Note: the PDK is modified. The flow below ran on IHP SG13G2 with a modified .lib file, in which the cells' delays, pin capacitances and power were randomly rescaled. The results are therefore not those of the original IHP SG13G2. The other PDK files (.lef, .gds, wire RC) are unchanged.

**src/rtl/w_debounce_pkg.sv**
```systemverilog
// Shared types and constants for the w debouncer.
//   state_t            : 2-bit debouncer FSM state encoding
//   STABLE_CYCLES_DEF  : default qualification length in sampled cycles
package w_debounce_pkg;

    localparam int unsigned STABLE_CYCLES_DEF = 4;

    typedef enum logic [1:0] {
        IDLE_LO = 2'b00,
        CHK_HI  = 2'b01,
        IDLE_HI = 2'b10,
        CHK_LO  = 2'b11
    } state_t;

endpackage

```
**src/rtl/w_debounce_sync_2ff.sv**
```systemverilog
// Two-flop synchronizer for a single asynchronous level.
//   clk   : sampling clock
//   reset : synchronous, active-high; clears both flops
//   d     : asynchronous input level
//   q     : synchronized level, two clk edges behind d
module sync_2ff (
    input  logic clk,
    input  logic reset,
    input  logic d,
    output logic q
);

    logic meta;

    // First flop may go metastable; second gives it a full cycle to settle.
    always_ff @(posedge clk) begin
        if (reset) begin
            meta <= 1'b0;
            q    <= 1'b0;
        end else begin
            meta <= d;
            q    <= meta;
        end
    end

endmodule

```
**src/rtl/w_debounce.sv**
```systemverilog
// Debouncer producing the clean w level and its edge pulses for the
// downstream sequence detector.
// Optional feature: define W_DEBOUNCE_SYNC_EN to put a two-flop
// synchronizer (sync_2ff) in front of the FSM; otherwise raw_in is used
// directly and acceptance happens two edges earlier.
//   clk    : clock, all flops on rising edge
//   reset  : synchronous, active-high
//   raw_in : noisy asynchronous input level
//   w      : debounced level
//   w_rise : one-cycle pulse when w goes 0->1
//   w_fall : one-cycle pulse when w goes 1->0
//   busy   : high while a level change is being qualified
module w_debounce
    import w_debounce_pkg::*;
#(
    parameter int unsigned STABLE_CYCLES = STABLE_CYCLES_DEF
) (
    input  logic clk,
    input  logic reset,
    input  logic raw_in,
    output logic w,
    output logic w_rise,
    output logic w_fall,
    output logic busy
);

    localparam int unsigned CW = $clog2(STABLE_CYCLES + 1);
    localparam logic [CW-1:0] CNT_LAST = CW'(STABLE_CYCLES - 1);

    logic          s;
    state_t        state, state_nxt;
    logic [CW-1:0] cnt, cnt_nxt;
    logic          w_nxt, w_rise_nxt, w_fall_nxt;

`ifdef W_DEBOUNCE_SYNC_EN
    sync_2ff u_sync (
        .clk   (clk),
        .reset (reset),
        .d     (raw_in),
        .q     (s)
    );
`else
    assign s = raw_in;
`endif

    // State and output registers; reset wins over any pending acceptance.
    always_ff @(posedge clk) begin
        if (reset) begin
            state  <= IDLE_LO;
            cnt    <= '0;
            w      <= 1'b0;
            w_rise <= 1'b0;
            w_fall <= 1'b0;
            busy   <= 1'b0;
        end else begin
            state  <= state_nxt;
            cnt    <= cnt_nxt;
            w      <= w_nxt;
            w_rise <= w_rise_nxt;
            w_fall <= w_fall_nxt;
            busy   <= (state_nxt == CHK_HI) || (state_nxt == CHK_LO);
        end
    end

    // Next-state: a candidate level must be seen STABLE_CYCLES edges in a
    // row (counting the entry edge) before w follows it.
    always_comb begin
        state_nxt  = state;
        cnt_nxt    = cnt;
        w_nxt      = w;
        w_rise_nxt = 1'b0;
        w_fall_nxt = 1'b0;
        unique case (state)
            IDLE_LO: begin
                if (s) begin
                    state_nxt = CHK_HI;
                    cnt_nxt   = CW'(1);
                end
            end
            CHK_HI: begin
                if (!s) begin
                    state_nxt = IDLE_LO;
                    cnt_nxt   = '0;
                end else if (cnt == CNT_LAST) begin
                    state_nxt  = IDLE_HI;
                    cnt_nxt    = '0;
                    w_nxt      = 1'b1;
                    w_rise_nxt = 1'b1;
                end else begin
                    cnt_nxt = cnt + CW'(1);
                end
            end
            IDLE_HI: begin
                if (!s) begin
                    state_nxt = CHK_LO;
                    cnt_nxt   = CW'(1);
                end
            end
            CHK_LO: begin
                if (s) begin
                    state_nxt = IDLE_HI;
                    cnt_nxt   = '0;
                end else if (cnt == CNT_LAST) begin
                    state_nxt  = IDLE_LO;
                    cnt_nxt    = '0;
                    w_nxt      = 1'b0;
                    w_fall_nxt = 1'b1;
                end else begin
                    cnt_nxt = cnt + CW'(1);
                end
            end
            default: begin
                state_nxt = IDLE_LO;
                cnt_nxt   = '0;
            end
        endcase
    end

endmodule

```
**config.mk**
```make
export PLATFORM = ihp-sg13g2
export DESIGN_NAME = w_debounce
export DESIGN_NICKNAME = d
export VERILOG_FILES = /design/src/rtl/w_debounce_pkg.sv /design/src/rtl/w_debounce_sync_2ff.sv /design/src/rtl/w_debounce.sv
export SDC_FILE = /design/constraint.sdc
export NUM_CORES = 1
export LEC_CHECK = 0
export ABC_AREA = 1
export BUFFER_PORTS_ARGS = -buffer_cell sg13g2_buf_4
export CAP_MARGIN = 25
export CORE_AREA = 18 18 81 84
export CTS_BUF_LIST = sg13g2_buf_4
export DETAILED_ROUTE_END_ITERATION = 10
export DIE_AREA = 0 0 99 102
export LIB_FILES = /design/modified/sg13g2_stdcell_typ_1p20V_25C.lib
export PLACE_DENSITY = 0.33
export REMOVE_ABC_BUFFERS = 1
export SLEW_MARGIN = 40
export SYNTH_ARGS = -nofsm -noshare
export SYNTH_HDL_FRONTEND = slang
export SYNTH_SLANG_ARGS = --single-unit
```
**constraint.sdc**
```tcl
create_clock -name clk -period 0.8 [get_ports clk]
set_input_delay 0 -clock clk [delete_from_list [all_inputs] [get_ports clk]]
set_output_delay 0 -clock clk [all_outputs]
set_load 0.01 [all_outputs]
```
**ihp-sg13g2_excerpts/config.mk**
```make
# Some lines of ihp-sg13g2/config.mk
# A value set with ?= is a default, which the design's own settings replace.
export DONT_USE_CELLS += \
sg13g2_lgcp_1 \
sg13g2_sighold \
sg13g2_slgcp_1 \
sg13g2_dfrbp_2
export MIN_ROUTING_LAYER    ?= Metal2
export MAX_ROUTING_LAYER    ?= Metal5
```
**ihp-sg13g2_excerpts/tech.lef**
```lef
# Some lines of ihp-sg13g2/lef/sg13g2_tech.lef
LAYER Metal2
  TYPE ROUTING ;
  DIRECTION VERTICAL ;
  PITCH 0.48 ;
  WIDTH 0.20 ;
END Metal2
LAYER Metal3
  TYPE ROUTING ;
  DIRECTION HORIZONTAL ;
  PITCH 0.42 ;
  WIDTH 0.20 ;
END Metal3
LAYER Metal4
  TYPE ROUTING ;
  DIRECTION VERTICAL ;
  PITCH 0.48 ;
  WIDTH 0.20 ;
END Metal4
LAYER Metal5
  TYPE ROUTING ;
  DIRECTION HORIZONTAL ;
  PITCH 0.42 ;
  WIDTH 0.20 ;
END Metal5
# Some lines of ihp-sg13g2/lef/sg13g2_stdcell.lef
SITE CoreSite
  CLASS CORE ;
  SIZE 0.48 BY 3.78 ;
END CoreSite
```
**ihp-sg13g2_excerpts/setRC.tcl**
```tcl
# Some lines of ihp-sg13g2/setRC.tcl
# kohm/um and pF/um, for estimates until the routed wires are extracted.
set_layer_rc -layer Metal2 -resistance 2.53519E-03 -capacitance 1.69121E-04
set_layer_rc -layer Metal3 -resistance 1.54329E-03 -capacitance 1.82832E-04
set_layer_rc -layer Metal4 -resistance 6.31424E-04 -capacitance 1.66454E-04
set_layer_rc -layer Metal5 -resistance 6.84051E-04 -capacitance 8.57431E-05
set_wire_rc -signal -resistance 2.07259E-03 -capacitance 1.73072E-04
set_wire_rc -clock -resistance 2.48603E-03 -capacitance 1.44812E-04
```
**ihp-sg13g2_excerpts/modified/cells.lib**
```liberty
/* modified .lib (not the original values) */
/* Excerpt of the modified library that the flow read. It holds, for a selection of cell families,
   the type with the most instances after synthesis of the first run. Some cells of the worst setup
   path after synthesis of the first run are included. Some of that path's arcs have their delay
   table, with only the index points near the path's slews and loads. The other tables are samples,
   cut to their first index points. Everything else is left out. */
/* /design/modified/sg13g2_stdcell_typ_1p20V_25C.lib (modified) */
library (sg13g2_stdcell_typ_1p20V_25C) {
  delay_model : table_lookup;
  capacitive_load_unit (1,pf);
  leakage_power_unit : "1pW";
  time_unit : "1ns";
  voltage_unit : "1V";
  nom_voltage : 1.2;
  power_lut_template (POWER_7x7ds1) {
    variable_1 : input_transition_time;
    variable_2 : total_output_net_capacitance;
  }
  lu_table_template (TIMING_DELAY_7x7ds1) {
    variable_1 : input_net_transition;
    variable_2 : total_output_net_capacitance;
  }
  power_lut_template (passive_POWER_7x1ds1) {
    variable_1 : input_transition_time;
  }
  cell (sg13g2_a21oi_1) {
    area : 9.072;
    cell_leakage_power : 147.675;
    pin (Y) {
      direction : "output";
      function : "!((A1*A2)+B1)";
      max_capacitance : 0.3;
      timing () {
        related_pin : "A1";
        timing_sense : negative_unate;
        timing_type : combinational;
        cell_rise (TIMING_DELAY_7x7ds1) {
          index_1 ("0.0186, 0.0966");
          index_2 ("0.001, 0.0234, 0.039");
          values ( \
            "0.041281, 0.157259, 0.236488", \
            "0.0639301, 0.185823, 0.265425" \
          );
        }
      }
      internal_power () {
        related_pin : "B1";
        rise_power (POWER_7x7ds1) {
          index_1 ("0.0186, 0.0966, 0.174");
          index_2 ("0.001, 0.0234, 0.039");
          values ( \
            "0.00216068, 0.00259179, 0.00255202", \
            "0.00210341, 0.00235201, 0.00239829", \
            "0.00225179, 0.00227825, 0.00233558" \
          );
        }
      }
    }
    pin (A1) {
      direction : "input";
      capacitance : 0.0046113;
    }
    pin (A2) {
      direction : "input";
      capacitance : 0.00466572;
    }
    pin (B1) {
      direction : "input";
      capacitance : 0.00440378;
    }
  }
  cell (sg13g2_and2_1) {
    area : 9.072;
    cell_leakage_power : 315.127;
    pin (X) {
      direction : "output";
      function : "(A*B)";
      max_capacitance : 0.3;
      timing () {
        related_pin : "A";
        timing_sense : positive_unate;
        timing_type : combinational;
        cell_rise (TIMING_DELAY_7x7ds1) {
          index_1 ("0.0966, 0.174");
          index_2 ("0.001, 0.0234, 0.039");
          values ( \
            "0.0797746, 0.136278, 0.171616", \
            "0.0968849, 0.154058, 0.189579" \
          );
        }
      }
    }
    pin (A) {
      direction : "input";
      capacitance : 0.00277139;
    }
    pin (B) {
      direction : "input";
      capacitance : 0.00276437;
    }
  }
  cell (sg13g2_dfrbpq_1) {
    area : 48.9888;
    cell_leakage_power : 975.086;
    pin (Q) {
      direction : "output";
      function : "IQ";
      max_capacitance : 0.3;
      timing () {
        related_pin : "CLK";
        timing_sense : non_unate;
        timing_type : rising_edge;
        cell_rise (TIMING_DELAY_7x7ds1) {
          index_1 ("0.0186, 0.0966, 0.174");
          index_2 ("0.001, 0.0234");
          values ( \
            "0.104729, 0.148443", \
            "0.129902, 0.174", \
            "0.1471, 0.191118" \
          );
        }
      }
    }
    pin (CLK) {
      direction : "input";
      capacitance : 0.00387755;
      internal_power () {
        rise_power (passive_POWER_7x1ds1) {
          index_1 ("0.0186, 0.0966, 0.174");
          values ( \
            "0.0159074, 0.0153511, 0.0153891" \
          );
        }
      }
    }
    pin (D) {
      direction : "input";
      capacitance : 0.00198747;
    }
    pin (RESET_B) {
      direction : "input";
      capacitance : 0.00712132;
    }
    ff (IQ,IQN) {
      clear : "RESET_B'";
      clocked_on : "CLK";
      next_state : "D";
    }
  }
  cell (sg13g2_inv_2) {
    area : 7.2576;
    pin (Y) {
      direction : "output";
      function : "!(A)";
      max_capacitance : 0.6;
      timing () {
        related_pin : "A";
        timing_sense : negative_unate;
        timing_type : combinational;
        cell_fall (TIMING_DELAY_7x7ds1) {
          index_1 ("0.0186, 0.0966");
          index_2 ("0.001, 0.0468");
          values ( \
            "0.0193791, 0.0802669", \
            "0.0383243, 0.131319" \
          );
        }
      }
    }
    pin (A) {
      direction : "input";
      capacitance : 0.00663961;
    }
  }
  cell (sg13g2_inv_4) {
    area : 10.8864;
    cell_leakage_power : 531.488;
    pin (Y) {
      direction : "output";
      function : "!(A)";
      max_capacitance : 1.2;
    }
    pin (A) {
      direction : "input";
      capacitance : 0.0131287;
    }
  }
  cell (sg13g2_nand2_2) {
    area : 10.8864;
    cell_leakage_power : 186.29;
    pin (Y) {
      direction : "output";
      function : "!(A*B)";
      max_capacitance : 0.6;
      timing () {
        related_pin : "B";
        timing_sense : negative_unate;
        timing_type : combinational;
        cell_fall (TIMING_DELAY_7x7ds1) {
          index_1 ("0.0186, 0.0966");
          index_2 ("0.001, 0.0468");
          values ( \
            "0.0385708, 0.153163", \
            "0.0659588, 0.195676" \
          );
        }
      }
    }
    pin (A) {
      direction : "input";
      capacitance : 0.00799602;
    }
    pin (B) {
      direction : "input";
      capacitance : 0.00816978;
    }
  }
  cell (sg13g2_nor2_2) {
    area : 10.8864;
    cell_leakage_power : 320.112;
    pin (Y) {
      direction : "output";
      function : "!(A+B)";
      max_capacitance : 0.3;
      internal_power () {
        related_pin : "B";
        rise_power (POWER_7x7ds1) {
          index_1 ("0.0186, 0.0966");
          index_2 ("0.001, 0.0234, 0.039");
          values ( \
            "0.00392117, 0.00466698, 0.00475846", \
            "0.00387662, 0.0041422, 0.00424619" \
          );
        }
      }
    }
    pin (A) {
      direction : "input";
      capacitance : 0.00655775;
    }
    pin (B) {
      direction : "input";
      capacitance : 0.00633288;
    }
  }
  cell (sg13g2_nor3_2) {
    area : 16.3296;
    pin (Y) {
      direction : "output";
      function : "!(A+B+C)";
      max_capacitance : 0.6;
      timing () {
        related_pin : "C";
        timing_sense : negative_unate;
        timing_type : combinational;
        cell_rise (TIMING_DELAY_7x7ds1) {
          index_1 ("0.0186, 0.0966, 0.174");
          index_2 ("0.001, 0.0468, 0.078");
          values ( \
            "0.0467609, 0.256061, 0.394667", \
            "0.0702227, 0.285667, 0.424997", \
            "0.084629, 0.316582, 0.455854" \
          );
        }
      }
    }
    pin (A) {
      direction : "input";
      capacitance : 0.00650845;
    }
    pin (B) {
      direction : "input";
      capacitance : 0.00649953;
    }
    pin (C) {
      direction : "input";
      capacitance : 0.00629619;
    }
  }
  cell (sg13g2_o21ai_1) {
    area : 9.072;
    cell_leakage_power : 170.964;
    pin (Y) {
      direction : "output";
      function : "!((A1+A2)*B1)";
      max_capacitance : 0.3;
      timing () {
        related_pin : "A1";
        timing_sense : negative_unate;
        timing_type : combinational;
        cell_rise (TIMING_DELAY_7x7ds1) {
          index_1 ("0.0186, 0.0966");
          index_2 ("0.001, 0.0234, 0.039");
          values ( \
            "0.0755309, 0.252699, 0.374012", \
            "0.107744, 0.289316, 0.410949" \
          );
        }
      }
    }
    pin (A1) {
      direction : "input";
      capacitance : 0.00472017;
    }
    pin (A2) {
      direction : "input";
      capacitance : 0.00467684;
    }
    pin (B1) {
      direction : "input";
      capacitance : 0.00449348;
    }
  }
  cell (sg13g2_tiehi) {
    area : 7.2576;
    cell_leakage_power : 137.036;
    pin (L_HI) {
      direction : "output";
      function : "1";
    }
  }
}
```
(results with the modified .lib)
# After elaboration in Yosys (flattened, before gate mapping)

Cells that the tools add are included.

Register bits after elaboration: 9
Input port bits: 3

Muxes and demuxes: 19
Equal/unequal tests: 12
Add/subtract/negate cells: 1
Bitwise operators: 3
Reduce and logical (&&, ||, !) cells: 7

Operators with widths:

| kind                                          | number |
|---|---|
| 2-to-1 mux 3 bit                              | 5 |
| 2-to-1 mux 2 bit                              | 6 |
| != test 2 bit, second input constant          | 6 |
| case mux 3 bit (4 select lines)               | 1 |
| case mux 2 bit (4 select lines)               | 1 |
| == test 2 bit, second input constant          | 3 |
| OR reduction 3 bit                            | 2 |
| 2-to-1 mux 1 bit                              | 5 |
| AND reduction 5 bit                           | 1 |
| == test 2 x 1 -> 1 bit, second input constant | 2 |
| adder 3 x 1 -> 3 bit, second input constant   | 1 |
| == test 3 x 2 -> 1 bit, second input constant | 1 |
| NOT 1 bit                                     | 3 |
| logical NOT 2 bit                             | 1 |
| case mux 1 bit (2 select lines)               | 1 |
| AND reduction 2 bit                           | 1 |
| nonzero test 2 bit                            | 1 |
| logical OR 1 bit                              | 1 |

# Depth between registers and ports, before layout

Gate-level depths: netlist of the first run.

Depth after elaboration: 6
Depth in mapped cells: 7

# Worst setup path before layout of the first run

Ideal clock, no wire load.

Kind: register -> register
From: reg busy (netlist name)
To: reg w_fall
Cell stages (with the launch flop): 6
Buffers on the path: 0
Setup slack: 0.148 ns
Data required time: 0.722 ns
Setup time: 0.078 ns
Arrival time: 0.574 ns
Cell sequence: dfrbpq_1 inv_2 nor2_2 nand2_2 nor3_2 and2_1

RTL lines:

| item                   | RTL line         | source |
|---|---|---|
| end signal: assignment | w_debounce.sv:60 | `w_fall <= w_fall_nxt;` |
| end: declaration       | w_debounce.sv:23 | `output logic w_fall,` |

# Final worst setup path of the first run

From: reg cnt[1]
To: reg w_fall

Cells in the longest elaborated chain, start to end: 2

Ends and longest elaborated chain:

| item                     | RTL line          | source |
|---|---|---|
| start: declaration       | w_debounce.sv:32  | `logic [CW-1:0] cnt, cnt_nxt;` |
| start signal: assignment | w_debounce.sv:57  | `cnt <= cnt_nxt;` |
| == test 3 x 2 -> 1 bit   | w_debounce.sv:103 | `end else if (cnt == CNT_LAST) begin` |
| 2-to-1 mux 1 bit         | w_debounce.sv:103 |  |

Every way passes these cells.
A chain may end at the register's enable or synchronous reset.

# The excerpt's cells in the synthesized netlist of the first run

Instances and area:

| cell type                    | number | area (um2) |
|---|---|---|
| dfrbpq_1                     | 8      | 391.9 |
| nor2_2                       | 5      | 54.4 |
| nor3_2                       | 4      | 65.3 |
| a21oi_1                      | 4      | 36.3 |
| inv_4                        | 3      | 32.7 |
| inv_2                        | 3      | 21.8 |
| nand2_2                      | 2      | 21.8 |
| o21ai_1                      | 2      | 18.1 |
| and2_1                       | 1      | 9.1 |
| tiehi                        | 1      | 7.3 |
| types not in the excerpt (5) | 9      | 68.9 |
| all cells                    | 42     | 727.6 |

# Cell delays on the worst setup path before layout of the first run

Ideal clock, no wire load.

Kind: register -> register
Clock arrival at the launching flip-flop: 0.0000 ns

Arc by arc:

| cell type | timing arc | edge in and out | slew at the input (ns) | load capacitance (pF) | arc delay (ns) | arrival at the output (ns) |
|---|---|---|---|---|---|---|
| dfrbpq_1  | CLK to Q   | rise to rise    | 0.0000                 | 0.0168                | 0.1294         | 0.1294 |
| inv_2     | A to Y     | rise to fall    | 0.0520                 | 0.0250                | 0.0666         | 0.1960 |
| nor2_2    | B to Y     | fall to rise    | 0.0546                 | 0.0085                | 0.0662         | 0.2622 |
| nand2_2   | B to Y     | rise to fall    | 0.0594                 | 0.0247                | 0.1164         | 0.3785 |
| nor3_2    | C to Y     | fall to rise    | 0.1051                 | 0.0093                | 0.1110         | 0.4896 |
| and2_1    | A to X     | rise to rise    | 0.1068                 | 0.0020                | 0.0845         | 0.5741 |

Arrival time: 0.5741 ns
Data required time: 0.7224 ns
Setup slack: 0.1483 ns

(results with the modified .lib)
==> impl_metrics.tcl, run 1 <==
set metrics [dict create \
    worst_r2r_path_depth 5 \
    clock_path_buffers 2 \
    worstSetupStartpointType "register" \
    drt_drc_violations_left 0 \
    cts.repair.resized 0 \
    worst_slew_margin_rel_pct 94.6 \
    critPathArrivalTime_ps 800 \
    timing.hold.worst_path_depth 3 \
    reg2reg_from "cnt[1]$_SDFFE_PP0P_" \
    dieHeight_um 102 \
    die-area_sq_um 10100 \
    routed-via-count 287 \
    yosysSeqAreaShare_pct 53.9 \
    grt_start_max_net_pins 6 \
    totalNegativeSetupSlack_ps 0 \
    antenna_violations_before_repair 0 \
    cellLeakagePower_nw 448 \
    worst_skew_pair.late_latency_ps 160 \
    cp-end-kind "register" \
    grt_first_pass_wirelength_um 1760 \
    worstReg2RegEnd "w_fall$_SDFF_PP0_" \
    number_of_cells_produced_by_synthesis 42 \
    dp_hpwl_um 860 \
    max_freq_mhz 1400 \
    synth_cell_types 15 \
    cts.sink_count 8 \
    floorplan.tapcells 0 \
    routed_via_density 4.78 \
    synth.cell_area_sq_um 728 \
    worst_hold_path.endpoint "w_rise$_SDFF_PP0_" \
    layout_common_cells "9 x buf_4, 8 x dfrbpq_1, 8 x tiehi" \
    post-route-period-util_pct 89.6 \
    final_net_count 65 \
    first_global_vias 323 \
    dr_wl_metal4_um 0 \
    drt_iter0_markers 6 \
    drive_above_1_share_pct 43.3 \
    rsz_0062_raised_after_global_routing "no" \
    tritoncts "built" \
    timing.final.ws_setup_ps 83.5 \
    drv.max_cap_violation_count 0 \
    fillCellCount 297 \
    pins_over_their_fanout_limit 0 \
    drtAntennaViolNets 0 \
    floorplan.initialDensity_pct 18.1 \
    power.ir.vdd_worst_mv 2.95 \
    syn2layout_area_growth_pct 28.2 \
    placeableCoreArea_sq_um 4010 \
    utilization_pct 23.3 \
    synth.top_cell.area_share_pct 53.9 \
    min_delay_path_class "in -> reg" \
    htree_num_levels 1 \
    layout_min_cycle_time_ps 717 \
    pwr-share-clk_pct 21.6 \
    r2r_slack_ps 80 \
    tightest_pin_transition_ps 135 \
    dr_wl_metal3_um 471 \
    crit_type "reg -> reg" \
    report.power.total_mw 1.08 \
    globalRouteTotalUtil_pct 1.67 \
    total_switching_power_mw 0.152 \
    cts_root_buffer "buf_4" \
    final.setup_skew_ps 0.378 \
    ioPinCount 7 \
    die_w_um 99 \
    mostFrequentLayoutCell "buf_4" \
    clk_pin_slew_ps 40 \
    routed_wire_length_per_instance_um 16.8 \
    netlist.top_cell.by_area "dfrbpq_1" \
    critical_path.max_fanout 4 \
    drt-metal2-wl_um 538 \
    setup_viol 0 \
    report.final.slew_viol_count 0 \
    ys_top_cells_by_area "dfrbpq_1 54%, nor3_2 9.0%, nor2_2 7.5%" \
    syn-mean-instance-area_sq_um 17.3 \
    swShare_pct 14.0 \
    power.sequential.fraction_pct 73.5 \
    min-delay-start "raw_in" \
    drt_first_pass_iters 2 \
    internal-power_mw 0.929 \
    power_density_nw_per_um2 1160 \
    post_place_setup_slack_ps 77.9 \
    finalHoldViolations 0 \
    globalRouteOverflowTotal 0 \
    critPathRequiredTime_ps 890 \
    globalplace.congestion 0.455 \
    num_rows 17 \
    synthesis.yosys.warnings 1 \
    antenna_cells 0 \
    postRouteWirelength_um 1010 \
    power.combinational.fraction_pct 5.0 \
    synth_seq_cells 8 \
    cts_made_buffers 3 \
    io_buffer_count 6 \
    result_of_the_run "finished clean" \
]
-- worst max-delay path, stage by stage, from the launching register on --
cell and delay [ps]:
dfrbpq_1 150, inv_4 40, nor2_2 100, nand2_2 130, nor3_2 140, and2_1 90
-- final cells by class --
type	instances	area (sq um)	share of cell area [%]
Tie cell	8	58.1	6.23
Inverter	9	70.8	7.59
Clock buffer	3	43.5	4.67
Sequential cell	8	392	42.0
Timing Repair Buffer	8	111	11.9
Multi-Input combinational cell	24	258	27.6
-- what timing repair did --
| action | in CTS | in global routing |
|---|---|---|
| hold buffers | 1 | 0 |
| setup buffers | 0 | 1 |
| hold endpoints to repair | 4 | 0 |
| endpoints found under the setup margin | 0 | 2 |
-- cell families after synthesis --
family | after synthesis | synth area share, %
AND/OR/NAND/NOR | 18 | 27.9
flip-flops | 8 | 53.9
AO/OA/AOI/OAI | 6 | 7.48
other | 1 | 0.998
buffers and inverters | 9 | 9.73
-- worst max path at each step --
stage,to,slack [ps],cells past startpoint,startpoint
after floorplan,w_fall$_SDFF_PP0_,150,5,busy$_SDFF_PP0_
after global placement,w$_SDFFE_PP0P_,50,6,busy$_SDFF_PP0_
after detailed placement,w_fall$_SDFF_PP0_,80,5,cnt[0]$_SDFFE_PP0P_
after CTS,w_fall$_SDFF_PP0_,70,5,cnt[0]$_SDFFE_PP0P_
after global routing,cnt[1]$_SDFFE_PP0P_,4,7,state[1]$_SDFF_PP0_
final,w_fall$_SDFF_PP0_,80,5,cnt[1]$_SDFFE_PP0P_
-- cell usage after synthesis, drive strengths merged --
master,n
inv,9
dfrbpq,8
nor2,7
nor3,5
a21oi,4
nand2,2
nor2b,2
o21ai,2
and2,1
nor4,1
tiehi,1
-- routing by layer --
layer	vias to the layer above	GRT usage, %	share of wire, %
Metal1	167	-	-
Metal2	120	4.04	53
Metal3	0	2.75	47
Metal4	0	0	0
Metal5	-	0	0
-- power by group through the flow --
| stage | clock network, mW | logic [mW] | registers [mW] |
|---|---|---|---|
| after global placement | 0 | 0.0525 | 0.804 |
| final | 0.233 | 0.0539 | 0.795 |
| after global routing | 0.255 | 0.0608 | 0.795 |
| after CTS | 0.243 | 0.0542 | 0.795 |
| after detailed placement | 0 | 0.0511 | 0.804 |
| after floorplan | 0 | 0.0340 | 0.803 |
-- metrics by stage --
step                      instances  hold slack [ps]  area [sq um]
final                            60             10.8           933
after CTS                        59             8.92           925
after floorplan                  49             45.1           778
after global routing             60             11.4           933
after global placement           55              154           865
after detailed placement         55              150           865
-- sequential cells by signal (all words and copies together) (netlist names) --
name and flops:
w_fall 1, busy 1, w_rise 1, state 1, w 1, cnt 3
(Power assumes the default switching activity.)
==> run 2, diff against run 1 <==
CAP_MARGIN = 20   (was 25)
PLACE_DENSITY = 0.32   (was 0.33)
clock period = 0.9 ns   (was 0.8 ns; I/O delays follow)
(results with the modified .lib)
==> impl_metrics.tcl, run 2 (synthesis results as in run 1) <==
set metrics [dict create \
    setup_viol 0 \
    critPathArrivalTime_ps 800 \
    placeableCoreArea_sq_um 4010 \
    timing.critical_path.max_delay_family "simple AND/OR/NAND/NOR gates" \
    totalNegativeSetupSlack_ps 0 \
    cts_root_buffer "buf_4" \
    min_delay_path_class "in -> reg" \
    swShare_pct 14.0 \
    worst_slew_margin_rel_pct 94.6 \
    floorplan.tapcells 0 \
    globalRouteOverflowTotal 0 \
    number_of_flip_flops_under_the_largest_register_name 3 \
    internal-power_mw 0.826 \
    first_global_vias 295 \
    htree_num_levels 1 \
    drtAntennaViolNets 0 \
    hold-worst-slack_ps 8.12 \
    die_w_um 99 \
    pins_over_their_fanout_limit 0 \
    globalRouteTotalUtil_pct 1.75 \
    drt_first_pass_iters 3 \
    syn2layout_area_growth_pct 27.2 \
    max_flop_register "cnt" \
    num_rows 17 \
    layout_min_cycle_time_ps 715 \
    post-route-period-util_pct 79.5 \
    antenna_cells 0 \
    globalplace.congestion 0.477 \
    tritoncts "built" \
    crit_path_cell_trace "inv_4, nor2_2, nand2_2, nor3_2, and2_1" \
    routed_via_density 4.54 \
    cellLeakagePower_nw 451 \
    worst_skew_pair.late_latency_ps 160 \
    dp_hpwl_um 870 \
    final_net_count 64 \
    path_buf_inv 1 \
    mostFrequentLayoutCell "buf_4" \
    max_freq_mhz 1400 \
    place.detailed.instances 55 \
    total_switching_power_mw 0.135 \
    power.ir.vdd_worst_mv 4.52 \
    pwr-share-clk_pct 21.6 \
    report.final.slew_viol_count 0 \
    worstSetupStartpointType "register" \
    dieHeight_um 102 \
    critPathRequiredTime_ps 990 \
    drive_above_1_share_pct 44.1 \
    die-area_sq_um 10100 \
    io_buffer_count 6 \
    drt_drc_violations_left 0 \
    layout_common_cells "9 x buf_4, 8 x dfrbpq_1, 8 x tiehi" \
    grt_start_max_net_pins 6 \
    tightest_pin_transition_ps 135 \
    ioPinCount 7 \
    final.setup_skew_ps 0.675 \
    grt_first_pass_wirelength_um 1690 \
    clock_path_buffers 2 \
    count_of_non_filler_cells_in_the_finished_layout 59 \
    rsz_0062_raised_after_global_routing "no" \
    crit_type "reg -> reg" \
    critical_path.max_stage_delay_ps 150 \
    antenna_violations_before_repair 0 \
    cts.sink_count 8 \
    critical_path.max_fanout 5 \
    power.sequential.fraction_pct 73.5 \
    timing.critical_path.slowest_stage_cell "dfrbpq_1" \
    routed-via-count 268 \
    postRouteWirelength_um 1030 \
    drt_iter0_markers 7 \
    routed_wire_length_per_instance_um 17.4 \
    finalHoldViolations 0 \
    power_density_nw_per_um2 1040 \
    drv.max_cap_violation_count 0 \
    power.combinational.fraction_pct 5.0 \
    floorplan.initialDensity_pct 18.1 \
    clk_pin_slew_ps 40 \
    cts_made_buffers 3 \
    result_of_the_run "finished clean" \
    cp-end-kind "register" \
]
## run 2: changes by cell type in the layout (fill, tap and decap cells not counted)
| cell | delta |
|---|---|
| buf_1 | -1 |
## run 2: worst paths after layout
check                            from                 to  slack, ps  depth (start not counted)
hold reg to reg        w$_SDFFE_PP0P_     w$_SDFFE_PP0P_        230                          2
setup / recovery  cnt[0]$_SDFFE_PP0P_  w_fall$_SDFF_PP0_        180                          5
hold / removal                 raw_in  w_rise$_SDFF_PP0_          8                          3
setup reg to reg  cnt[0]$_SDFFE_PP0P_  w_fall$_SDFF_PP0_        180                          5
## run 2: timing repair
item,in CTS,in global routing
setup buffers,0,0
hold buffers,1,0
resized for setup,0,0
hold endpoints to repair,4,0
setup endpoints to repair,0,0
## run 2: worst register-to-register path: cells and delay by family (launching register included)
family	cells	stage delay [ps]
buf+inv	1	40
flops	1	150
simple gates	4	450
## run 2: through the flow
step | setup slack [ps] | util (%) | total power [mW] | area (sq um)
floorplan | 248 | - | 0.744 | 778
global placement | 165 | 21.6 | 0.761 | 865
detailed placement | 178 | 21.6 | 0.760 | 865
CTS | 166 | 23.1 | 0.973 | 925
global route | 101 | 23.1 | 0.992 | 925
finish | 185 | 23.1 | 0.962 | 925
## run 2: final cells by class
cell class                      count  area, sq um
Sequential cell                     8          392
Clock buffer                        3         43.5
Multi-Input combinational cell     24          258
Tie cell                            8         58.1
Inverter                            9         70.8
Timing Repair Buffer                7          103
Fill cell                         293         3080
## run 2: power groups by stage
| stage | Combinational (mW) | Clock, mW | Sequential (mW) |
|---|---|---|---|
| floorplan | 0.0302 | 0 | 0.714 |
| CTS | 0.0482 | 0.219 | 0.706 |
| global route | 0.0528 | 0.234 | 0.706 |
| global placement | 0.0467 | 0 | 0.714 |
| detailed placement | 0.0455 | 0 | 0.714 |
| finish | 0.0476 | 0.208 | 0.706 |
## run 2: layer usage
layer | vias to the layer above | global-route usage (%) | wire length, um
Metal1 | 167 | - | -
Metal3 | 2 | 2.71 | 414
Metal5 | - | 0 | 0
Metal2 | 99 | 4.47 | 609
Metal4 | 0 | 0 | 2
